### src/rtl/sha256_pkg.sv
// rtl/sha256_pkg.sv - shared constants and state type for the SHA-256 message padder
package sha256_pkg;

  localparam int BLK_BYTES       = 64;
  localparam int BLK_BITS        = 512;
  localparam int LEN_FIELD_BYTES = 8;
  localparam int LEN_OFFSET      = 56;

  localparam logic [7:0] PAD_BYTE = 8'h80;

  typedef enum logic [1:0] {
    ACCUM,
    FULL,
    PAD1,
    PAD2
  } pad_state_t;

endpackage

### src/rtl/sha256_blk_buf.sv
// rtl/sha256_blk_buf.sv - 64-byte block buffer with byte-offset beat writes
//
// Purpose: holds the message bytes of the block being assembled. A beat of up
// to IN_BYTES bytes is written starting at byte offset off_i; byte 0 of the
// buffer is data_o[511:504]. Bytes that would land past byte 63 are dropped.
//
// Ports:
//   clk, rst_n : clock, asynchronous active-low reset (clears the buffer)
//   clr_i      : synchronous clear (wins over a write)
//   we_i       : write enable for the current beat
//   off_i      : byte offset of the first beat byte (0..64)
//   cnt_i      : number of leading beat bytes to write (<= IN_BYTES)
//   data_i     : beat bytes, byte 0 in the top lane
//   data_o     : 512-bit buffer contents
module sha256_blk_buf
  import sha256_pkg::*;
#(
  parameter int IN_BYTES = 4
) (
  input  logic                           clk,
  input  logic                           rst_n,
  input  logic                           clr_i,
  input  logic                           we_i,
  input  logic [6:0]                     off_i,
  input  logic [$clog2(IN_BYTES+1)-1:0]  cnt_i,
  input  logic [IN_BYTES*8-1:0]          data_i,
  output logic [BLK_BITS-1:0]            data_o
);

  localparam int SHL = BLK_BITS - IN_BYTES * 8;

  logic [BLK_BITS-1:0]   mem_q;
  logic [IN_BYTES*8-1:0] lane_m;
  logic [BLK_BITS-1:0]   wr_data;
  logic [BLK_BITS-1:0]   wr_mask;

  // Beat is aligned to byte 0 of the block, then shifted down to the fill
  // offset; anything shifted past byte 63 simply falls off the end.
  assign lane_m  = ~({(IN_BYTES*8){1'b1}} >> {cnt_i, 3'b000});
  assign wr_data = (BLK_BITS'(data_i) << SHL) >> {off_i, 3'b000};
  assign wr_mask = (BLK_BITS'(lane_m) << SHL) >> {off_i, 3'b000};

  always_ff @(posedge clk or negedge rst_n) begin
    if (!rst_n) begin
      mem_q <= '0;
    end else if (clr_i) begin
      mem_q <= '0;
    end else if (we_i) begin
      mem_q <= (mem_q & ~wr_mask) | (wr_data & wr_mask);
    end
  end

  assign data_o = mem_q;

endmodule

### src/rtl/sha256_msg_padder.sv
// rtl/sha256_msg_padder.sv - streaming SHA-256 message padder producing 512-bit blocks
//
// Purpose: accepts a byte stream in IN_BYTES-wide beats and emits padded
// 512-bit blocks (0x80 terminator, zero fill, 64-bit big-endian bit length).
// Optional macro SHA256_PADDER_STATS_EN adds blk_idx / msg_cnt outputs.
//
// Ports:
//   clk, rst_n     : clock, asynchronous active-low reset
//   data_in        : beat bytes, byte 0 in data_in[IN_BYTES*8-1 -: 8]
//   byte_valid     : number of valid leading bytes in the beat
//   data_valid     : beat present
//   msg_last       : beat closes the message
//   data_ready     : padder can take a beat
//   blk_out        : padded block, byte 0 in blk_out[511:504]
//   blk_valid      : blk_out valid
//   blk_ready      : core takes the block
//   blk_first      : block is the first of its message
//   blk_last       : block is the last of its message
//   proto_err      : sticky protocol-violation flag
//   blk_idx        : (stats) block index within the message
//   msg_cnt        : (stats) count of completed messages
module sha256_msg_padder
  import sha256_pkg::*;
#(
  parameter int IN_BYTES = 4,
  parameter int LEN_W    = 64
) (
  input  logic                           clk,
  input  logic                           rst_n,
  input  logic [IN_BYTES*8-1:0]          data_in,
  input  logic [$clog2(IN_BYTES+1)-1:0]  byte_valid,
  input  logic                           data_valid,
  input  logic                           msg_last,
  output logic                           data_ready,
  output logic [BLK_BITS-1:0]            blk_out,
  output logic                           blk_valid,
  input  logic                           blk_ready,
  output logic                           blk_first,
  output logic                           blk_last,
  output logic                           proto_err
`ifdef SHA256_PADDER_STATS_EN
  ,
  output logic [15:0]                    blk_idx,
  output logic [31:0]                    msg_cnt
`endif
);

  localparam int BV_W = $clog2(IN_BYTES + 1);

  pad_state_t                 state_q, state_d;
  logic [6:0]                 fill_q, fill_d;
  logic [LEN_W-1:0]           len_q, len_d;
  logic                       pad_pend_q, pad_pend_d;
  logic                       first_q, first_d;
  logic                       err_q, err_d;
  logic                       rdy_q;
  logic [BV_W-1:0]            bv_eff;
  logic [7:0]                 new_fill;
  logic                       accept, xfer, buf_clr;
  logic [BLK_BITS-1:0]        buf_data;
  logic [LEN_FIELD_BYTES*8-1:0] len64;

  // rdy_q keeps data_ready low until the first clock after reset release.
  assign data_ready = (state_q == ACCUM) && rdy_q;
  assign accept     = data_valid && data_ready;
  assign xfer       = blk_valid && blk_ready;
  assign bv_eff     = (byte_valid > BV_W'(IN_BYTES)) ? BV_W'(IN_BYTES) : byte_valid;
  assign new_fill   = {1'b0, fill_q} + 8'(bv_eff);
  assign len64      = (LEN_FIELD_BYTES*8)'(len_q);
  assign proto_err  = err_q;

  sha256_blk_buf #(.IN_BYTES(IN_BYTES)) u_buf (
    .clk    (clk),
    .rst_n  (rst_n),
    .clr_i  (buf_clr),
    .we_i   (accept),
    .off_i  (fill_q),
    .cnt_i  (bv_eff),
    .data_i (data_in),
    .data_o (buf_data)
  );

  always_ff @(posedge clk or negedge rst_n) begin
    if (!rst_n) begin
      state_q    <= ACCUM;
      fill_q     <= '0;
      len_q      <= '0;
      pad_pend_q <= 1'b0;
      first_q    <= 1'b1;
      err_q      <= 1'b0;
      rdy_q      <= 1'b0;
    end else begin
      state_q    <= state_d;
      fill_q     <= fill_d;
      len_q      <= len_d;
      pad_pend_q <= pad_pend_d;
      first_q    <= first_d;
      err_q      <= err_d;
      rdy_q      <= 1'b1;
    end
  end

  always_comb begin
    state_d    = state_q;
    fill_d     = fill_q;
    len_d      = len_q;
    pad_pend_d = pad_pend_q;
    first_d    = first_q;
    err_d      = err_q;
    buf_clr    = 1'b0;
    case (state_q)
      ACCUM: begin
        if (accept) begin
          len_d = len_q + (LEN_W'(bv_eff) << 3);
          if ((byte_valid > BV_W'(IN_BYTES)) ||
              (!msg_last && (byte_valid != '0) && (byte_valid < BV_W'(IN_BYTES))))
            err_d = 1'b1;
          // A misaligned short beat can push fill past 64; the excess is dropped.
          fill_d = (new_fill >= 8'(BLK_BYTES)) ? 7'(BLK_BYTES) : new_fill[6:0];
          if (new_fill >= 8'(BLK_BYTES)) begin
            state_d    = FULL;
            pad_pend_d = msg_last;
          end else if (msg_last) begin
            state_d = PAD1;
          end
        end
      end
      FULL: begin
        if (xfer) begin
          first_d = 1'b0;
          fill_d  = '0;
          if (pad_pend_q) begin
            state_d = PAD1;
          end else begin
            state_d = ACCUM;
            buf_clr = 1'b1;
          end
        end
      end
      PAD1: begin
        if (xfer) begin
          first_d = 1'b0;
          if (fill_q < 7'(LEN_OFFSET)) begin
            state_d = ACCUM;
            fill_d  = '0;
            len_d   = '0;
            first_d = 1'b1;
            buf_clr = 1'b1;
          end else begin
            state_d = PAD2;
          end
        end
      end
      PAD2: begin
        if (xfer) begin
          state_d = ACCUM;
          fill_d  = '0;
          len_d   = '0;
          first_d = 1'b1;
          buf_clr = 1'b1;
        end
      end
      default: state_d = ACCUM;
    endcase
  end

  // Block contents are a pure function of registered state, so they hold
  // steady for as long as the core stalls.
  always_comb begin
    blk_valid = (state_q != ACCUM);
    blk_last  = 1'b0;
    blk_out   = '0;
    case (state_q)
      FULL: blk_out = buf_data;
      PAD1: begin
        blk_out = (buf_data & ~({BLK_BITS{1'b1}} >> {fill_q, 3'b000})) |
                  ({PAD_BYTE, {(BLK_BITS-8){1'b0}}} >> {fill_q, 3'b000});
        if (fill_q < 7'(LEN_OFFSET)) begin
          blk_last                        = 1'b1;
          blk_out[LEN_FIELD_BYTES*8-1:0] = len64;
        end
      end
      PAD2: begin
        blk_last                        = 1'b1;
        blk_out[LEN_FIELD_BYTES*8-1:0] = len64;
      end
      default: ;
    endcase
    blk_first = blk_valid && first_q;
  end

`ifdef SHA256_PADDER_STATS_EN
  logic [15:0] blk_idx_q;
  logic [31:0] msg_cnt_q;

  always_ff @(posedge clk or negedge rst_n) begin
    if (!rst_n) begin
      blk_idx_q <= '0;
      msg_cnt_q <= '0;
    end else if (xfer) begin
      if (blk_last) begin
        blk_idx_q <= '0;
        msg_cnt_q <= msg_cnt_q + 32'd1;
      end else begin
        blk_idx_q <= blk_idx_q + 16'd1;
      end
    end
  end

  assign blk_idx = blk_idx_q;
  assign msg_cnt = msg_cnt_q;
`endif

endmodule

### config.mk
export PLATFORM = ihp-sg13g2
export DESIGN_NAME = sha256_msg_padder
export DESIGN_NICKNAME = d
export VERILOG_FILES = /design/src/rtl/sha256_pkg.sv /design/src/rtl/sha256_blk_buf.sv /design/src/rtl/sha256_msg_padder.sv
export SDC_FILE = /design/constraint.sdc
export NUM_CORES = 1
export LEC_CHECK = 0
export ABC_AREA = 1
export BUFFER_PORTS_ARGS = -buffer_cell sg13g2_buf_4
export CORE_ASPECT_RATIO = 2
export CORE_MARGIN = 25
export CORE_UTILIZATION = 49
export DETAILED_ROUTE_END_ITERATION = 8
export PLACE_DENSITY = 0.72
export SLEW_MARGIN = 20
export SYNTH_ARGS = -nofsm -noshare
export SYNTH_HDL_FRONTEND = slang
export SYNTH_SLANG_ARGS = --single-unit
### constraint.sdc
create_clock -name clk -period 4.92 [get_ports clk]
set_input_delay 0.738 -clock clk [delete_from_list [all_inputs] [get_ports clk]]
set_output_delay 0.738 -clock clk [all_outputs]
set_load 0.1 [all_outputs]
# After elaboration in Yosys (flattened, before gate mapping)
# Index checks and enable logic that the tools add are counted.
dict set report totals {
  ff_bits 589
  out_inout_bits 517
  ramBits 0
  n_memories 0
  elab_cells 95
  latch_bits 0
  mem_bits_ro 0
  inputBits 40
}
dict set report op_classes {
  shifts 5
  n_addsub 2
  magnitude_cmp 4
  mux 37
  bitwise 8
  multipliers 0
  div 0
  reduce_logical 21
  eq_ne 10
}
# op n
set op_table {}
lappend op_table {{bitwise AND 512 bit} 3}
lappend op_table {{two-way mux 512 bit} 2}
lappend op_table {{inverter 512 bit} 2}
lappend op_table {{OR 512 bit} 2}
lappend op_table {{right shift 512 x 10 -> 512 bit} 2}
lappend op_table {{right shift 512 x 10 -> 512 bit (first input constant)} 2}
lappend op_table {{case mux 448 bit (2 select lines)} 1}
lappend op_table {{case mux 64 bit (3 select lines)} 2}
lappend op_table {{two-way mux 64 bit} 5}
lappend op_table {{adder 64 x 6 -> 64 bit} 1}
lappend op_table {{two-way mux 7 bit} 5}
lappend op_table {{inverter 32 bit} 1}
lappend op_table {{right shift 32 x 6 -> 32 bit (first input constant)} 1}
lappend op_table {{case mux 7 bit (3 select lines)} 1}
lappend op_table {{two-way mux 2 bit} 8}
lappend op_table {{!= test 2 bit (second input constant)} 5}
lappend op_table {{AND reduction 5 bit} 2}
lappend op_table {{nonzero test 3 bit} 3}
lappend op_table {{adder 7 x 3 -> 8 bit} 1}
lappend op_table {{>= comparator 8 x 7 -> 1 bit (second input constant)} 1}
lappend op_table {{two-way mux 1 bit} 8}
lappend op_table {{case mux 2 bit (4 select lines)} 1}
lappend op_table {{AND reduction 4 bit} 2}
lappend op_table {{less-than comparator 7 x 6 -> 1 bit (second input constant)} 1}
lappend op_table {{16 further kinds} 25}

# Logic depth before layout (Yosys ltp)
# Gate-level depths: netlist of the first run.
dict set report logic_depth {
  word_depth 10
  ltp_mapped 20
  ltp_nobuf 16
}

# Modules after synthesis
# Synthesis of the first run repeated with hierarchy kept, for this count alone.
dict set report hier_totals {
  hier_cells 5439
  area_unflattened_um2 71016.7
}
# mod instances seq_area_each_um2 area_each_um2 cells_each
set modules_own_cells {}
lappend modules_own_cells {sha256_blk_buf 1 25082.3 55946.7 3993}
lappend modules_own_cells {sha256_msg_padder 1 3625.2 15070.0 1446}

# Worst setup path after synthesis of the first run
# No wires, ideal clock.
dict set report synth_path {
  path_type {register to output}
  startpoint {register state_q[1]}
  endpoint {output blk_out[399]}
  path_slack_ps 2086
  t_required_ps 4182
  n_path_buf 6
  path_stages_with_launch 18
  arrival_time_ps 2096
  path_cell_list {dfrbpq_1 > buf_4 > inv_1 > nor2_1 > buf_2 > inv_2 > nor2_1 > buf_4 > nor2_1 > inv_2 > nor2_1 > buf_4 > inv_1 > a21oi_1 > buf_2 > a21o_1 > buf_4 > o21ai_1}
}
dict set report synth_via {
  elab_chain_cells 2
  word_cells_on_any_way 3
  cone_classes {2 x eq/ne; 1 x mux}
}
# item line_no
set synth_lines {}
lappend synth_lines {{start, declared} sha256_msg_padder.sv:50} ;# pad_state_t state_q, state_d;
lappend synth_lines {{start signal, assigned} sha256_msg_padder.sv:93} ;# state_q <= state_d;
lappend synth_lines {{equality test 2 bit or equality test 2 x 1 -> 1 bit (tied branches)} sha256_msg_padder.sv:173} ;# case (state_q)
lappend synth_lines {{case mux 448 bit (2 select lines) (*)} sha256_msg_padder.sv:173}
lappend synth_lines {{end, declared} sha256_msg_padder.sv:35} ;# output logic [BLK_BITS-1:0] blk_out,
# Every way passes the cells marked *; elsewhere a longest branch is shown, timed or not.

# Final worst setup path of the first run
dict set report layout_path {
  startpoint {register fill_q[6]}
  endpoint {output blk_out[471]}
}
dict set report layout_via {
  elab_chain_cells 5
  word_cells_on_any_way 6
  cone_classes {2 x shift; 1 x mux; 3 x bitwise}
}
# item line_no
set layout_lines {}
lappend layout_lines {{start, declared} sha256_msg_padder.sv:51} ;# logic [6:0] fill_q, fill_d;
lappend layout_lines {{start signal, assigned} sha256_msg_padder.sv:94} ;# fill_q <= fill_d;
lappend layout_lines {{right shift 512 x 10 -> 512 bit} sha256_msg_padder.sv:176} ;# blk_out = (buf_data & ~({BLK_BITS{1'b1}} >> {fill_q, 3'b000})) |
lappend layout_lines {{inverter 512 bit} sha256_msg_padder.sv:176}
lappend layout_lines {{bitwise AND 512 bit} sha256_msg_padder.sv:176}
lappend layout_lines {{OR 512 bit (*)} sha256_msg_padder.sv:176}
lappend layout_lines {{case mux 448 bit (2 select lines) (*)} sha256_msg_padder.sv:173}
# Marks and branches as above.

==> flow_metrics.tcl, run 1 <==
set metrics [dict create \
    status "finished, violations left" \
    violations "fanout limit" \
    peakVddDrop_mv 7.694 \
    p_per_area_mw_per_mm2 223.3 \
    ys_types 34 \
    clock_sinks 586 \
    syn2layout_area_growth_pct 20.80 \
    antenna_found_initial 0 \
    final_max_slew_viol_count 0 \
    setup_viol 0 \
    synth_top_area_share_pct 49.90 \
    finalHoldViolations 0 \
    maxClockFrequency_ghz 0.2215 \
    cp_max_fo 8 \
    period_needed_ns 4.514 \
    rsz0062_at_grt "no" \
    drive_above_1_share_pct 15.59 \
    vias 32630 \
    wire_per_inst_um 43.13 \
    die-area_mm2 0.1563 \
    ctsHtreeMaxLevel 4 \
    gr-total-overflow 0 \
    syn_area_per_cell_um2 14.61 \
    cap_violations 0 \
    drt_wl_total_um 197300 \
    crit_type "reg -> out" \
    ant_nets 0 \
    cp.required_ns 4.18 \
    chipWidth_um 292.3 \
    skew_ns 0.02517 \
    ios 557 \
    period_share_pct 91.75 \
    postCtsSetupBuffers 0 \
    startpoint_type "flip-flop" \
    yosys_warnings 1 \
    rows 127 \
    grt_pass1_vias 31350 \
    setup_tns_ns 0 \
    metal3WireLength_um 84620 \
    yosysSeqAreaShare_pct 49.90 \
    drt_iter0_markers 3838 \
    nFillCells 6260 \
    tap_cells 0 \
    clock-root-buffer "buf_16" \
    post-route-drc-count 0 \
    synthFlopType "dfrbpq_1" \
    die_y_um 534.6 \
    start_util_pct 49.64 \
    grt_pass1_wl_um 274200 \
    synthCells 3938 \
    multi_input_area_mm2 0.02148 \
    dpl.hpwl_um 162400 \
    synth_common_cells "inv_1 (710), nor2_1 (686), dfrbpq_1 (586)" \
    regArea_mm2 0.02871 \
    max-clock-path-buffers 3 \
    syn_area_mm2 0.05753 \
    fanout_violations 1 \
    dpl_cell_area_mm2 0.06505 \
    viasPerCell 7.135 \
    numCtsBuffers 91 \
    hold_class "reg -> reg" \
    dr.pass1.iters 5 \
    synth_most_common_cell "inv_1" \
    clk_pin_slew_ns 0.03 \
    synth_top_cell_by_area "dfrbpq_1" \
    gp_congestion 0.6545 \
    slew_headroom_pct 54.51 \
    critPathCaptureType "output pin" \
    finish.instance_area_mm2 0.06950 \
    wl_metal4_um 25040 \
    fin_nets 4609 \
    ys_top_cells_by_area "dfrbpq_1 (50%), a221oi_1 (13%), nor2_1 (8.7%)" \
    cp_data_arrival_time_ns 3.78 \
    worstMarginPinSlew_ns 1.141 \
    syn_nets 3978 \
    core_area_mm2 0.1159 \
    cellLeakagePower_uw 3.318 \
    clkLatencyLatePin_ns 0.35 \
    track_usage_pct 16.13 \
    wl_metal2_um 86630 \
    grt_max_degree 17 \
    diodes 0 \
    dr.max_layer_used "Metal5" \
    synth_seq_cells 586 \
    io_buffers 556 \
    cts_tree "built" \
]
area by class of cell:
class | instances | share of cell area, %
flip-flops and latches | 586 | 41.30
multi-input cells | 2225 | 30.90
repair buffers | 936 | 15.59
clock buffers | 98 | 6.396
inverters | 728 | 5.798
tie cells | 1 | 0.01044
cells by family after synthesis:
group | after synthesis | share of synthesized area (%)
buffers and inverters | 1126 | 12.77
and+or+nand+nor | 1261 | 17.00
DFF | 586 | 49.90
xor gates and xnor gates | 7 | 0.1766
AOI/OAI and AO/OA | 957 | 20.14
other | 1 | 0.01262
routing by layer:
metal | up-vias | track usage, %
Metal1 | 14870 | -
Metal2 | 15450 | 38.11
Metal3 | 2206 | 24.23
Metal4 | 110 | 3.780
Metal5 | - | 0.07513
state kept, by name (all words and copies together) (netlist names):
name and flops:
state_q 2, pad_pend_q 1, proto_err 1, first_q 1, u_buf.data_o 512, len64 61, fill_q 7, rdy_q 1
repair_timing:
action                                  4_1_cts  5_1_grt
endpoints found under the hold margin         0        0
endpoints found under the setup margin        0        8
hold buffers                                  0        0
resized for setup                             0        1
critical path, stage by stage, from the launching register on:
cell and delay, ns:
dfrbpq_1 0.25, nor2_2 0.37, inv_4 0.07, nor2_2 0.23
inv_1 0.21, buf_1 0.30, nor2_1 0.58, inv_1 0.17
a21oi_1 0.41, inv_1 0.13, a21oi_1 0.33, o21ai_1 0.18
buf_4 0.18
path summary, 6_finish.rpt:
path / from / slack [ns] / to / cells past startpoint
min in group asynchronous: rst_n / 0.62 / u_buf.data_o[140]$_DFFE_PN0P_ / 1
hold / removal: u_buf.data_o[502]$_DFFE_PN0P_ / 0.29 / u_buf.data_o[502]$_DFFE_PN0P_ / 2
setup reg to reg: fill_q[6]$_DFFE_PN0P_ / 1.18 / u_buf.data_o[160]$_DFFE_PN0P_ / 15
setup / recovery: fill_q[6]$_DFFE_PN0P_ / 0.41 / blk_out[471] / 12
hold reg to reg: u_buf.data_o[502]$_DFFE_PN0P_ / 0.29 / u_buf.data_o[502]$_DFFE_PN0P_ / 2
max in group asynchronous: rst_n / 2.87 / u_buf.data_o[31]$_DFFE_PN0P_ / 7
stage by stage:
step           power [µW]  util (%)  cells  hold slack (ns)  setup WS, ns
6_report            15520     59.96   4574           0.2946        0.4061
5_1_grt             15900     59.96   4574           0.3151        0.1978
4_1_cts             15380     59.96   4574           0.2961        0.1461
3_5_place_dp        11030     56.13   4476           0.2887        0.5768
3_3_place_gp        11000     56.13   4476           0.2839        0.5505
2_1_floorplan        9500         -   3938           0.2709         2.086
power breakdown:
part / internal [µW] / total, µW / switching, µW
Clock: 2890 / 4410 / 1520
Combinational: 769 / 4130 / 3360
Sequential: 6900 / 6980 / 80.5
Total: 10600 / 15500 / 4960
layout by cell type (no fill, tap or decap), types with 2 or more instances in the layout:
cell      count
inv_1       710
o21ai_1     228
nand4_1       8
xnor2_1       5
nand2_1     309
a21o_1       11
dfrbpq_1    586
a221oi_1    502
nor2_2       15
nand3_1      45
nor4_1        2
xor2_1        2
nand2b_1     21
nor3_1       79
inv_2        15
nand2_2      11
nor3_2        4
buf_4       557
inv_4         2
nor2b_2       8
nand3b_1      4
a21oi_1     144
buf_1       378
buf_16       98
and3_1        3
and2_1       32
a22oi_1      71
nor2b_1      35
nor2_1      685
Note: power is estimated with default switching activity, not from simulation.
==> inputs of run 2 (changes only) <==
--- a/config.mk
+++ b/config.mk
@@ -6,7 +6,7 @@
 export NUM_CORES = 1
 export LEC_CHECK = 0
 export ABC_AREA = 1
-export BUFFER_PORTS_ARGS = -buffer_cell sg13g2_buf_4
+export BUFFER_PORTS_ARGS = -buffer_cell sg13g2_buf_2
 export CORE_ASPECT_RATIO = 2
 export CORE_MARGIN = 25
 export CORE_UTILIZATION = 49
==> run 2 against run 1 <==
The flow still finishes with violations (fanout limit). Power is 0.74% lower. First-iteration DRC count is 6.6% lower. Cell area is 4.3% lower.
==> flow_metrics.tcl, run 2 (synthesis gave the netlist of run 1 again) <==
set metrics [dict create \
    critPathCaptureType "output pin" \
    ctsHtreeMaxLevel 4 \
    dr.pass1.iters 5 \
    p_sw_share_pct 31.97 \
    cp_slowest_stage_delay_ns 0.43 \
    slew_headroom_pct 63.46 \
    nFillCells 6377 \
    violations "fanout limit" \
    ios 557 \
    core_area_mm2 0.1159 \
    drt_wl_total_um 195000 \
    grt_pass1_vias 30800 \
    die_y_um 534.6 \
    hold_start "first_q$_DFFE_PN1P_" \
    fanout_violations 1 \
    maxClockFrequency_ghz 0.2374 \
    hold_class "reg -> reg" \
    clock-root-buffer "buf_16" \
    clkLatencyLatePin_ns 0.35 \
    final_cell_mix "inv_1 (710), nor2_1 (686), dfrbpq_1 (586)" \
    worstMarginPinSlew_ns 0.9163 \
    numCtsBuffers 91 \
    wire_per_inst_um 42.60 \
    io_buffers 556 \
    rr_startpoint "fill_q[6]$_DFFE_PN0P_" \
    drt_iter0_markers 3584 \
    multi_input_area_mm2 0.02147 \
    postCtsHoldBufs 0 \
    startpoint_type "flip-flop" \
    dpl.hpwl_um 161100 \
    setup_tns_ns 0 \
    fin_nets 4611 \
    clk_pin_slew_ns 0.03 \
    gr-total-overflow 0 \
    seq_power_share_pct 45.3 \
    combinationalPowerShare_pct 26.2 \
    crit_type "reg -> out" \
    p_per_area_mw_per_mm2 231.7 \
    antenna_found_initial 0 \
    final_cells 4576 \
    final_util_pct 57.36 \
    die-area_mm2 0.1563 \
    cp_max_fo 8 \
    use_metal2_pct 38.03 \
    final_common_cell "inv_1" \
    place_ws_ns 1.178 \
    start_util_pct 49.64 \
    max-clock-path-buffers 3 \
    chipWidth_um 292.3 \
    cap_violations 0 \
    grt_max_degree 17 \
    gr-usage-metal3_pct 23.63 \
    post-route-drc-count 0 \
    setup_viol 0 \
    finish.instance_area_mm2 0.06648 \
    viasPerCell 7.056 \
    postCtsSetupBuffers 0 \
    cp_common_cell "nor2_1" \
    cp_cell_sequence "nor2_1, inv_4, buf_1, nor2_1, inv_1, nor2_1, buf_1, nand3_1, o21ai_1, buf_2" \
    cellLeakagePower_uw 3.434 \
    placed_cells 4478 \
    startpoint "fill_q[6]$_DFFE_PN0P_" \
    status "finished, violations left" \
    cp_data_arrival_time_ns 3.48 \
    dpl_cell_area_mm2 0.06204 \
    gp_congestion 0.6592 \
    track_usage_pct 15.88 \
    p_sw_uw 4925 \
    drive_above_1_share_pct 15.56 \
    peakVddDrop_mv 9.251 \
    period_share_pct 85.63 \
    period_needed_ns 4.213 \
    busiest_layer "Metal2" \
    clock_sinks 586 \
    final_max_slew_viol_count 0 \
    layout_setup_ws_ns 0.7068 \
    grt_pass1_wl_um 269200 \
    regArea_mm2 0.02871 \
    vias 32290 \
    clock_power_share_pct 28.5 \
    cts_resized 0 \
    skew_ns 0.02053 \
    cts_tree "built" \
    p_int_uw 10480 \
    cpMaxStageDelayCell "nor2_1" \
    largest_reg_flops 512 \
    tap_cells 0 \
    syn2layout_area_growth_pct 15.55 \
    cp.required_ns 4.18 \
    rsz0062_at_grt "no" \
    diodes 0 \
    grt.metal4_usage_pct 3.558 \
    finalHoldViolations 0 \
    ant_nets 0 \
    rows 127 \
]
-- run 2: cell count changes in the layout (fill, tap and decap cells not counted) --
cell,change
nor2_2,-1
buf_1,+2
buf_4,-557
buf_2,+557
nor2_1,+1
-- run 2: layer usage --
layer | up-vias | wire [µm]
Metal4 | 109 | 23460
Metal1 | 14870 | -
Metal5 | - | 702
Metal2 | 15180 | 88100
Metal3 | 2129 | 82690
-- run 2: final timing paths --
check | endpoint | slack (ns) | cells past startpoint
setup reg to reg | u_buf.data_o[355]$_DFFE_PN0P_ | 1.47 | 17
max in group asynchronous | u_buf.data_o[505]$_DFFE_PN0P_ | 2.89 | 6
hold reg to reg | first_q$_DFFE_PN1P_ | 0.30 | 2
min in group asynchronous | len64[40]$_DFFE_PN0P_ | 0.98 | 2
hold / removal | first_q$_DFFE_PN1P_ | 0.30 | 2
setup / recovery | blk_out[287] | 0.71 | 10
-- run 2: cell type report --
| cell class | count | share of cell area (%) |
|---|---|---|
| tie | 1 | 0.01092 |
| clock buffer | 98 | 6.687 |
| sequential | 586 | 43.18 |
| inverter | 728 | 6.062 |
| multi-input combinational | 2225 | 32.30 |
| timing repair buffer | 938 | 11.76 |
-- run 2: stage by stage --
stage / power [µW] / hold slack, ns
finish: 15410 / 0.3019
global route: 15800 / 0.3124
CTS: 15260 / 0.2946
detailed placement: 10920 / 0.2881
global placement: 10900 / 0.2865
floorplan: 9500 / 0.2709
-- run 2: critical path: cells and delay by family, from the launching register on --
family	cells	cell delay (ns)
buffers and inverters	5	1.36
AND/OR/NAND/NOR	4	1.43
flip-flops	1	0.24
AO/OA/AOI/OAI	1	0.09
-- run 2: power groups by stage --
stage               logic, µW  clock network, µW  registers [µW]
finish                   4030               4400            6980
floorplan                2490                  0            7010
global placement         3880                  0            7020
detailed placement       3900                  0            7030
CTS                      3910               4380            6970
global route             4260               4550            6990
